File: src/rtl/uart_pkg.sv
// Shared definitions for the UART frame transmitter: FSM state encoding,
// default baud divisor and an index-width helper.
package uart_pkg;

    typedef enum logic [1:0] {
        ST_IDLE  = 2'd0,
        ST_START = 2'd1,
        ST_DATA  = 2'd2,
        ST_STOP  = 2'd3
    } uart_state_e;

    // 50 MHz system clock / 115200 baud
    localparam int DEFAULT_CLKS_PER_BIT = 434;

    // Width of a counter/index covering 0..n-1, never narrower than one bit
    function automatic int idx_width(input int n);
        return (n > 1) ? $clog2(n) : 1;
    endfunction

endpackage

File: src/rtl/uart_baud_gen.sv
// Bit-period counter: counts 0..CLKS_PER_BIT-1 and flags the last cycle of
// each line bit. A clear holds the count at zero (used while idle).
module uart_baud_gen
    import uart_pkg::*;
#(
    parameter int CLKS_PER_BIT = DEFAULT_CLKS_PER_BIT
) (
    input  logic clk,
    input  logic rst,
    input  logic i_clr,
    output logic o_bit_end
);

    localparam int CW = idx_width(CLKS_PER_BIT);
    localparam logic [CW-1:0] LAST_CNT = CW'(CLKS_PER_BIT - 1);

    logic [CW-1:0] r_cnt;

    assign o_bit_end = (r_cnt == LAST_CNT);

    // Free-running bit counter, wrapping at every bit boundary
    always_ff @(posedge clk) begin
        if (rst) begin
            r_cnt <= '0;
        end else if (i_clr || o_bit_end) begin
            r_cnt <= '0;
        end else begin
            r_cnt <= r_cnt + CW'(1);
        end
    end

endmodule

File: src/rtl/uart_frame_tx.sv
// Sends a latched FRAME_BITS-wide word as NUM_BYTES back-to-back UART 8N1
// characters, most significant byte first. All outputs are registered.
module uart_frame_tx
    import uart_pkg::*;
#(
    parameter int FRAME_BITS   = 56,
    parameter int CLKS_PER_BIT = DEFAULT_CLKS_PER_BIT
) (
    input  logic                  clk,
    input  logic                  rst,
    input  logic                  start,
    input  logic [FRAME_BITS-1:0] frame_in,
    output logic                  tx,
    output logic                  busy,
    output logic                  done
);

    localparam int NUM_BYTES = FRAME_BITS / 8;
    localparam int BW = idx_width(NUM_BYTES);
    localparam logic [BW-1:0] LAST_BYTE = BW'(NUM_BYTES - 1);

    uart_state_e           r_state;
    uart_state_e           w_nxt_state;
    logic [FRAME_BITS-1:0] r_frame_q;
    logic [BW-1:0]         r_byte_idx;
    logic [BW-1:0]         w_nxt_byte_idx;
    logic [2:0]            r_bit_idx;
    logic [2:0]            w_nxt_bit_idx;
    logic [7:0]            w_cur_byte;
    logic                  r_tx;
    logic                  r_busy;
    logic                  r_done;
    logic                  w_nxt_tx;
    logic                  w_nxt_done;
    logic                  w_accept;
    logic                  w_baud_clr;
    logic                  w_bit_end;

    uart_baud_gen #(
        .CLKS_PER_BIT(CLKS_PER_BIT)
    ) u_baud (
        .clk      (clk),
        .rst      (rst),
        .i_clr    (w_baud_clr),
        .o_bit_end(w_bit_end)
    );

    assign w_accept   = (r_state == ST_IDLE) && start;
    assign w_baud_clr = (r_state == ST_IDLE);

    // Byte mux over the held frame; frame_q itself is never shifted
    always_comb begin
        w_cur_byte = 8'h00;
        for (int i = 0; i < NUM_BYTES; i++) begin
            w_cur_byte = w_cur_byte |
                (r_frame_q[FRAME_BITS-1-8*i -: 8] & {8{r_byte_idx == BW'(i)}});
        end
    end

    // Next-state, index and line-level logic
    always_comb begin
        w_nxt_state    = r_state;
        w_nxt_byte_idx = r_byte_idx;
        w_nxt_bit_idx  = r_bit_idx;
        w_nxt_done     = 1'b0;
        w_nxt_tx       = 1'b1;
        case (r_state)
            ST_IDLE: begin
                if (start) begin
                    w_nxt_state    = ST_START;
                    w_nxt_byte_idx = '0;
                end else begin
                    w_nxt_state = ST_IDLE;
                end
            end
            ST_START: begin
                if (w_bit_end) begin
                    w_nxt_state   = ST_DATA;
                    w_nxt_bit_idx = 3'd0;
                end else begin
                    w_nxt_state = ST_START;
                end
            end
            ST_DATA: begin
                if (w_bit_end && (r_bit_idx == 3'd7)) begin
                    w_nxt_state = ST_STOP;
                end else if (w_bit_end) begin
                    w_nxt_bit_idx = r_bit_idx + 3'd1;
                end else begin
                    w_nxt_state = ST_DATA;
                end
            end
            ST_STOP: begin
                if (w_bit_end && (r_byte_idx == LAST_BYTE)) begin
                    w_nxt_state = ST_IDLE;
                    w_nxt_done  = 1'b1;
                end else if (w_bit_end) begin
                    w_nxt_state    = ST_START;
                    w_nxt_byte_idx = r_byte_idx + BW'(1);
                end else begin
                    w_nxt_state = ST_STOP;
                end
            end
            default: begin
                w_nxt_state = ST_IDLE;
            end
        endcase
        // Line level follows the state being entered so tx is registered
        case (w_nxt_state)
            ST_START: w_nxt_tx = 1'b0;
            ST_DATA:  w_nxt_tx = w_cur_byte[w_nxt_bit_idx];
            default:  w_nxt_tx = 1'b1;
        endcase
    end

    // State, indices, frame hold and output registers
    always_ff @(posedge clk) begin
        if (rst) begin
            r_state    <= ST_IDLE;
            r_byte_idx <= '0;
            r_bit_idx  <= 3'd0;
            r_frame_q  <= '0;
            r_tx       <= 1'b1;
            r_busy     <= 1'b0;
            r_done     <= 1'b0;
        end else begin
            r_state    <= w_nxt_state;
            r_byte_idx <= w_nxt_byte_idx;
            r_bit_idx  <= w_nxt_bit_idx;
            r_tx       <= w_nxt_tx;
            r_busy     <= (w_nxt_state != ST_IDLE);
            r_done     <= w_nxt_done;
            if (w_accept) begin
                r_frame_q <= frame_in;
            end
        end
    end

    assign tx   = r_tx;
    assign busy = r_busy;
    assign done = r_done;

endmodule

File: config.mk
export PLATFORM = ihp-sg13g2
export DESIGN_NAME = uart_frame_tx
export DESIGN_NICKNAME = d
export VERILOG_FILES = /design/src/rtl/uart_pkg.sv /design/src/rtl/uart_baud_gen.sv /design/src/rtl/uart_frame_tx.sv
export SDC_FILE = /design/constraint.sdc
export NUM_CORES = 1
export LEC_CHECK = 0
export ABC_AREA = 1
export BUFFER_PORTS_ARGS = -buffer_cell sg13g2_buf_2
export CELL_PAD_IN_SITES_DETAIL_PLACEMENT = 0
export CELL_PAD_IN_SITES_GLOBAL_PLACEMENT = 1
export CORE_MARGIN = 20
export CORE_UTILIZATION = 44
export DETAILED_ROUTE_END_ITERATION = 16
export PLACE_DENSITY = 0.91
export SLEW_MARGIN = 20
export SYNTH_ARGS = -nofsm -noshare
export SYNTH_HDL_FRONTEND = slang
export SYNTH_SLANG_ARGS = --single-unit
File: constraint.sdc
create_clock -name clk -period 1.4 [get_ports clk]
set_input_delay 0.14 -clock clk [delete_from_list [all_inputs] [get_ports clk]]
set_output_delay 0.14 -clock clk [all_outputs]
set_load 0.05 [all_outputs]
==> results of run 1 <==
worst max-delay path, delay by kind of cell, from the launching register on:
kind / cells / cell delay (ns)
DFF: 1 / 0.20
and+or+nand+nor: 7 / 0.82
buffers and inverters: 1 / 0.11
AOI/OAI and AO/OA: 1 / 0.07
logic make-up (layout without fill, tap and decap cells):
family                 Yosys count  count (layout)
other                            1              76
AOI/OAI and AO/OA              129             129
and+or+nand+nor                179             179
DFF                             76              76
buffers and inverters          107             237
through the flow:
step	area [sq um]	utilization	setup WS (ns)	cells	hold WS (ns)
floorplan	7640	-	0.182	567	0.266
global placement	8290	0.541	0.0244	645	0.277
detailed placement	8290	0.541	0.00436	645	0.280
CTS	8960	0.585	0.0308	681	0.000171
global route	9200	0.600	-0.0341	697	-0.00158
finish	9200	0.600	0.0710	697	0.0156
worst paths after layout:
path	startpoint	to	slack [ns]	depth (start not counted)
worst min register to register	u_baud.r_cnt[0]	u_baud.r_cnt[0]	0.27	1
worst min-delay path	frame_in[55]	r_frame_q[55]	0.02	3
worst max register to register	u_baud.r_cnt[0]	r_byte_idx[2]	0.07	9
worst max-delay path	u_baud.r_cnt[0]	r_byte_idx[2]	0.07	9
power breakdown:
| part | switching [mW] | internal [mW] |
|---|---|---|
| Combinational | 0.226 | 0.169 |
| Sequential | 0.0457 | 3.12 |
| Clock | 0.573 | 0.869 |
| Total | 0.845 | 4.15 |
layout make-up:
cell class,count,area [sq um],share of cell area
multi-input combinational,308,2700,0.294
timing repair buffer,131,1310,0.142
sequential,76,3730,0.406
clock inverter,4,21.8,0.00237
tie,76,552,0.0600
clock buffer,17,392,0.0426
inverter,85,484,0.0527
per-layer routing:
metal / GRT usage / vias up / wire length (microns) / part of all wire
Metal5: 0 / - / 42 / 0.0029
Metal4: 0 / 2 / 730 / 0.051
Metal3: 0.109 / 104 / 5940 / 0.42
Metal2: 0.175 / 1532 / 7570 / 0.53
Metal1: - / 1976 / - / -
cells in the final DEF, fill, tap and decap left out, drive strengths merged, types with 20 or more instances in the layout:
master	Yosys	layout
a21oi	63	63
o21ai	62	62
nand3	29	29
tiehi	1	76
nand2	64	64
dlygate4sd3	0	20
nor2	49	49
buf	22	128
dfrbpq	76	76
inv	85	89
registers in the layout, indices dropped and copies added (netlist names):
register	cells
r_state	2
done	1
u_baud.r_cnt	9
r_frame_q	56
r_byte_idx	3
r_bit_idx	3
busy	1
tx	1
cells in the mapped netlist (2+ instances only):
library cell / instances / area share
nor3_2: 2 / 0.0046
nor2_2: 4 / 0.0061
dfrbpq_1: 76 / 0.52
nor2b_1: 3 / 0.0038
a22oi_1: 3 / 0.0046
nor2_1: 45 / 0.046
nand2b_1: 5 / 0.0064
nor4_1: 2 / 0.0031
nor3_1: 15 / 0.019
nand4_1: 5 / 0.0077
and2_1: 2 / 0.0026
nand2_2: 2 / 0.0031
a21oi_2: 2 / 0.0041
nand2_1: 62 / 0.063
inv_1: 82 / 0.063
nand3_1: 29 / 0.037
a21oi_1: 61 / 0.078
buf_1: 19 / 0.019
o21ai_1: 62 / 0.079
repair_timing:
| action | 4_1_cts | 5_1_grt |
|---|---|---|
| pin swaps | 0 | 11 |
| endpoints found under the hold margin | 15 | 5 |
| hold buffers | 15 | 5 |
| gates resized for setup | 2 | 14 |
| endpoints found under the setup margin | 2 | 4 |
| setup buffers | 0 | 11 |
==> impl_metrics.tcl, run 1 <==
set metrics [dict create \
    ir_drop_v 0.0123 \
    ys_seq_area_frac 0.525 \
    cp_slowest_stage_delay_ns 0.20 \
    routed_wirelength_mm 14.3 \
    vias 3614 \
    slew_headroom 0.898 \
    clock_sinks 76 \
    syn_avg_cell_area_sq_um 14.4 \
    synth_compound_area_frac 0.168 \
    status "finished with violations" \
    fin_nets 754 \
    endpoint_kind "flip-flop" \
    drv_fanout 1 \
    finalSetupViolCount 0 \
    grt_max_degree 17 \
    drc_errors 0 \
    portBuffers 61 \
    h-tree-depth 4 \
    synth_comb_area_leader "simple AND/OR/NAND/NOR gates" \
    fmax_ghz 0.752 \
    synth.cell_area_sq_mm 0.00709 \
    power_density_mw_per_mm2 544 \
    finalMaxSlewViolations 0 \
    placementRows 32 \
    synth_mux_area_frac 0 \
    yosys_warnings 1 \
    tap_cells 0 \
    synth_seq_cells 76 \
    slowest_stage "dfrbpq_2" \
    antenna_found_initial 0 \
    die_w_microns 167 \
    hold_violations 0 \
    worst_pin_slew_ns 0.255 \
    routed_via_density 5.19 \
    worstPathRequired_ns 1.60 \
    power_leakage_nw 434 \
    grt_pass1_wl_mm 22.1 \
    setup_tns_ns 0 \
    fin_worst_skew_ns 0.0103 \
    dp_hpwl_mm 11.2 \
    track_usage 0.0691 \
    layout-drive-gt1-share 0.166 \
    cts_tree "built" \
    start_kind "flip-flop" \
    synth_ff_type "dfrbpq_1" \
    synth-xor-area-share 0 \
    wire_per_inst_microns 20.5 \
    grt_overflow_total 0 \
    clk_path_buf_depth 2 \
    path_cells "nor2b_2 -> nand2b_1 -> nor3_2 -> nand3_1 -> nand3_1 -> buf_1 -> nand4_1 -> nand2b_1 -> a21oi_2" \
    grt_setup_unrepaired "true" \
    drtIter0Drc 178 \
    fin_crit_sh 0.949 \
    initial_core_util 0.463 \
    hold_class "input pin to flip-flop" \
    first_global_vias 3660 \
    firstDrtPassIters 4 \
    area_delta_synth_final_pct 29.6 \
    synth-simple-area-share 0.208 \
    worstPathArrival_ns 1.53 \
    synthCells 492 \
    drv_cap 0 \
    core_sq_mm 0.0153 \
    crit_type "flip-flop to flip-flop" \
    ios 62 \
    fill_cells 828 \
    clk_latency_ns 0.34 \
    min_period_ns 1.33 \
    numCtsBuffers 17 \
    globalplace.congestion 0.525 \
    die_y_microns 167 \
    path_clk_slew_ns 0.03 \
    cts_root_buf "buf_4" \
    dieArea_sq_mm 0.0279 \
    cp_max_fo 5 \
    violations "max-fanout violations" \
    antenna_left 0 \
    synth_cell_type_count 30 \
    num_antenna_cells 0 \
    p_total_mw 5.00 \
]
No activity file was read; power rests on OpenSTA's default activity.
==> inputs of run 2 (changes only) <==
CORE_ASPECT_RATIO = 0.75   (was unset)
CORE_UTILIZATION = 40   (was 44)
PLACE_DENSITY = 0.87   (was 0.91)
clock period = 1.1 ns   (was 1.4 ns; I/O delays follow)
==> impl_metrics.tcl, run 2 (same netlist as run 1, synthesis figures left out) <==
set metrics [dict create \
    ir_drop_v 0.0406 \
    hold_depth 3 \
    regToRegStartpoint "u_baud.r_cnt[7]" \
    slew_headroom 0.920 \
    dp_slack_ns -0.209 \
    largest_reg_flops 56 \
    cp_top_family "simple AND/OR/NAND/NOR gates" \
    drv_cap 0 \
    status "finished with violations" \
    hold_end "r_frame_q[23]" \
    grt_pass1_wl_mm 24.9 \
    hold_class "input pin to flip-flop" \
    rr_worst_depth 11 \
    endpoint_kind "flip-flop" \
    slowest_stage "dfrbpq_2" \
    finalSetupViolCount 9 \
    fin_worst_skew_ns 0.00423 \
    grt_setup_unrepaired "true" \
    clk_path_buf_depth 2 \
    layout_common_cells "buf_1 (94), inv_1 (78), tiehi (76), buf_2 (76), dfrbpq_1 (63)" \
    die_w_microns 194 \
    fmax_ghz 0.788 \
    cts_tree "built" \
    power_leakage_nw 479 \
    cp_max_fo 4 \
    fin_nets 806 \
    drv_fanout 1 \
    routed_wirelength_mm 15.9 \
    worst_pin_slew_ns 0.201 \
    dieArea_sq_mm 0.0301 \
    cp.buffers_inverters 2 \
    layout-drive-gt1-share 0.242 \
    antenna_left 0 \
    numCtsBuffers 17 \
    postLayoutCellArea_sq_mm 0.0103 \
    hold_violations 0 \
    r2r_slack_ns -0.17 \
    path_cells "nand2_2 -> inv_2 -> nor2b_2 -> nand2_2 -> o21ai_1 -> nand3_1 -> nor2_2 -> inv_2 -> nand2_2 -> o21ai_1 -> a21oi_2" \
    grt_overflow_total 0 \
    violations "max-fanout violations, negative setup slack" \
    h-tree-depth 4 \
    placementRows 29 \
    min_period_ns 1.27 \
    antenna_found_initial 0 \
    fin_crit_sh 1.15 \
    first_global_vias 4069 \
    hold_start "frame_in[23]" \
    layout_commonest_cell "buf_1" \
    setup_slack_ns -0.169 \
    ios 62 \
    worstPathArrival_ns 1.43 \
    worstReg2RegEnd "r_byte_idx[2]" \
    drc_errors 0 \
    start_kind "flip-flop" \
    grt_max_degree 17 \
    top_regs "r_frame_q x56, u_baud.r_cnt x9" \
    firstDrtPassIters 4 \
    area_delta_synth_final_pct 44.8 \
    crit_type "flip-flop to flip-flop" \
    tap_cells 0 \
    regMostFlops "r_frame_q" \
    clock_sinks 76 \
    path_clk_slew_ns 0.03 \
    p_total_mw 7.84 \
    portBuffers 61 \
    initial_core_util 0.421 \
    power_density_mw_per_mm2 764 \
    dp_hpwl_mm 12.5 \
    vias 3820 \
    die_y_microns 155 \
    worstPathRequired_ns 1.26 \
    cts_root_buf "buf_8" \
    fill_cells 912 \
    core_sq_mm 0.0168 \
    wire_per_inst_microns 21.0 \
    clk_latency_ns 0.29 \
    finalMaxSlewViolations 0 \
    track_usage 0.0731 \
    cpMostUsedCell "nand2_2" \
    routed_via_density 5.03 \
    drtIter0Drc 195 \
    placed_area_sq_mm 0.00889 \
    cp_slowest_stage_delay_ns 0.21 \
    num_antenna_cells 0 \
    globalplace.congestion 0.521 \
]
[run 2: per-stage QoR]
stage / hold WS (ns) / instances / utilization / TNS [ns]
after floorplan: 0.248 / 567 / - / -0.288
after global placement: 0.280 / 705 / 0.527 / -0.574
after detailed placement: 0.286 / 708 / 0.528 / -1.51
after CTS: 0.000352 / 760 / 0.595 / -0.658
after global routing: 0.00382 / 759 / 0.610 / -2.20
final: 0.0176 / 759 / 0.610 / -0.756
[run 2: worst reg2reg max path, delay by kind of cell (launching register included)]
family / cells / stage delay, ns
buf+inv: 2 / 0.08
simple gates: 6 / 0.61
compound gates: 3 / 0.24
flops: 1 / 0.21
[run 2: what timing repair did]
item | CTS | global route
hold endpoints to repair | 1 | 0
pin swaps | 13 | 25
setup buffers | 20 | 9
hold buffers | 1 | 0
setup endpoints to repair | 41 | 40
gates cloned | 0 | 0
resized for setup | 38 | 47
[run 2: power breakdown]
part,switching (mW),internal (mW)
registers,0.0694,3.97
logic,0.305,0.254
clock network,0.955,2.29
[run 2: how the worst max path moves through the flow]
stage                     from             to  slack [ns]  cells past startpoint
3_3_place_gp   u_baud.r_cnt[4]             tx       -0.13                     11
3_5_place_dp   u_baud.r_cnt[4]             tx       -0.21                     12
6_report       u_baud.r_cnt[7]  r_byte_idx[2]       -0.17                     11
4_1_cts        u_baud.r_cnt[0]  r_byte_idx[2]       -0.13                      8
2_1_floorplan    r_byte_idx[0]  r_byte_idx[2]       -0.10                     12
5_1_grt        u_baud.r_cnt[4]             tx       -0.28                     12
[run 2: final cells by class]
type / instances / area (sq um) / area share
clock buffers: 27 / 822 / 0.0800
inverters: 85 / 497 / 0.0484
repair buffers: 183 / 1810 / 0.177
flip-flops and latches: 76 / 3750 / 0.365
tie cells: 76 / 552 / 0.0537
multi-input cells: 308 / 2820 / 0.274
clock inverters: 4 / 21.8 / 0.00212
[run 2: per-layer routing]
metal / vias to the layer above / GRT usage / routed length, microns
Metal1: 2114 / - / -
Metal2: 1637 / 0.167 / 8140
Metal3: 69 / 0.128 / 7420
Metal4: 0 / 0.000594 / 373
Metal5: - / 0 / 0
==> inputs of run 3 (changes only) <==
CTS_CLUSTER_DIAMETER = 100   (was unset)
REMOVE_ABC_BUFFERS = 1   (was unset)
==> impl_metrics.tcl, run 3 (same netlist as run 1, synthesis figures left out) <==
set metrics [dict create \
    status "finished with violations" \
    violations "max-fanout violations, negative setup slack" \
    slowest_stage "dfrbpq_2" \
    fill_cells 842 \
    p_comb_frac 0.086 \
    endpoint_kind "flip-flop" \
    clk_latency_ns 0.30 \
    ir_drop_v 0.0225 \
    area_delta_synth_final_pct 51.9 \
    p_seq_frac 0.515 \
    drtIter0Drc 184 \
    finalMaxSlewViolations 0 \
    h-tree-depth 4 \
    num_antenna_cells 0 \
    die_y_microns 155 \
    routed_via_density 5.18 \
    power_leakage_nw 463 \
    setup_tns_ns -1.68 \
    use_metal4 0.00134 \
    ios 62 \
    cp_slowest_stage_delay_ns 0.19 \
    portBuffers 61 \
    cts_root_buf "buf_8" \
    drv_cap 0 \
    slew_headroom 0.922 \
    dp_slack_ns -0.242 \
    track_usage 0.0720 \
    metal3_usage 0.125 \
    worstPathRequired_ns 1.27 \
    cp_max_fo 4 \
    layout_common_cells "buf_1 (90), buf_2 (87), inv_1 (76), tiehi (76), dfrbpq_1 (64)" \
    power_frac_clock 0.399 \
    setup_slack_ns -0.280 \
    start_kind "flip-flop" \
    grt_setup_unrepaired "true" \
    dieArea_sq_mm 0.0301 \
    vias 4018 \
    fin_worst_skew_ns 0.00835 \
    path_clk_slew_ns 0.03 \
    grt_overflow_total 0 \
    path_cells "nor2b_2 -> nand2b_1 -> nor3_2 -> nand3_1 -> nand3_1 -> buf_2 -> nand4_1 -> a21o_1 -> a21oi_2" \
    drc_errors 0 \
    worst_pin_slew_ns 0.196 \
    layout_commonest_cell "buf_1" \
    antenna_found_initial 0 \
    stdcell_count 776 \
    routed_wirelength_mm 16.4 \
    wl_metal4_microns 562 \
    wire_per_inst_microns 21.2 \
    swShare 0.169 \
    rr_worst_depth 9 \
    firstDrtPassIters 4 \
    clock_sinks 76 \
    globalplace.congestion 0.513 \
    fin_crit_sh 1.25 \
    numCtsBuffers 17 \
    placementRows 29 \
    power_density_mw_per_mm2 726 \
    grt_pass1_wl_mm 24.8 \
    wl_metal3_mm 7.51 \
    crit_type "flip-flop to flip-flop" \
    hold_depth 3 \
    top_usage_layer "Metal2" \
    place_inst 719 \
    first_global_vias 4136 \
    cpMostUsedCell "nand3_1" \
    initial_core_util 0.421 \
    p_int_mw 6.50 \
    min_period_ns 1.38 \
    tap_cells 0 \
    hold_class "input pin to flip-flop" \
    p_sw_mw 1.32 \
    grt_max_degree 17 \
    worstPathArrival_ns 1.55 \
    dp_hpwl_mm 12.1 \
    die_w_microns 194 \
    antenna_left 0 \
    multi_input_area_sq_mm 0.00287 \
    top_regs "r_frame_q x56, u_baud.r_cnt x9" \
    finalSetupViolCount 18 \
    ff_latch_area_sq_mm 0.00374 \
    drv_fanout 1 \
    core_sq_mm 0.0168 \
    fmax_ghz 0.725 \
    regMostFlops "r_frame_q" \
    fin_nets 833 \
    cts_tree "built" \
    use_metal2 0.166 \
    wl_metal2_mm 8.38 \
    layout-drive-gt1-share 0.272 \
    clk_path_buf_depth 2 \
    largest_reg_flops 56 \
    hold_violations 0 \
]
run 3: cell types whose count changed in the layout (fill, tap and decap cells not counted), sizes merged:
cell / before / now
buf: 209 / 224
dlygate4sd3: 1 / 3
run 3: cell type report:
cell class	count	share of cell area
Multi-Input combinational cell	308	0.266
Sequential cell	76	0.347
Inverter	85	0.0468
Timing Repair Buffer	210	0.216
Tie cell	76	0.0512
Clock buffer	17	0.0695
Clock inverter	4	0.00202
run 3: path summary, 6_finish.rpt:
check                                     start            end  slack (ns)
worst max-delay path            u_baud.r_cnt[0]  r_byte_idx[0]       -0.28
worst min register to register     r_frame_q[5]   r_frame_q[5]        0.29
worst min-delay path                frame_in[7]   r_frame_q[7]        0.01
worst max register to register  u_baud.r_cnt[0]  r_byte_idx[0]       -0.28
run 3: timing repair:
action,CTS,global route
hold buffers,2,1
setup buffers,18,21
endpoints found under the hold margin,2,1
gates cloned,0,0
pin swaps,20,35
resized for setup,48,81
setup endpoints to repair,45,69
run 3: power groups by stage:
stage | clock network [mW] | logic [mW] | registers [mW]
after floorplan | 0 | 0.257 | 4.05
after global placement | 0 | 0.463 | 4.05
after detailed placement | 0 | 0.482 | 4.06
after CTS | 3.17 | 0.505 | 4.03
after global routing | 3.28 | 0.740 | 4.04
final | 3.12 | 0.673 | 4.03
run 3: routing by layer:
layer / part of all wire / vias up
Metal1: - / 2142
Metal2: 0.51 / 1765
Metal3: 0.46 / 111
Metal4: 0.034 / 0
Metal5: 0 / -
run 3: critical path, delay by kind of cell (launching register included):
kind | cells | cell delay, ns
flip-flops | 1 | 0.19
AO/OA/AOI/OAI | 2 | 0.22
AND/OR/NAND/NOR | 6 | 0.73
buffers and inverters | 1 | 0.10
run 3: metrics by stage:
step           hold slack, ns  power (mW)   util  instance area (sq um)
6_report               0.0144        7.82  0.640                  10800
5_1_grt               -0.0166        8.07  0.640                  10800
4_1_cts               0.00112        7.71  0.598                  10100
3_5_place_dp            0.279        4.54  0.531                   8940
3_3_place_gp            0.276        4.52  0.531                   8940
2_1_floorplan           0.160        4.31      -                   7420
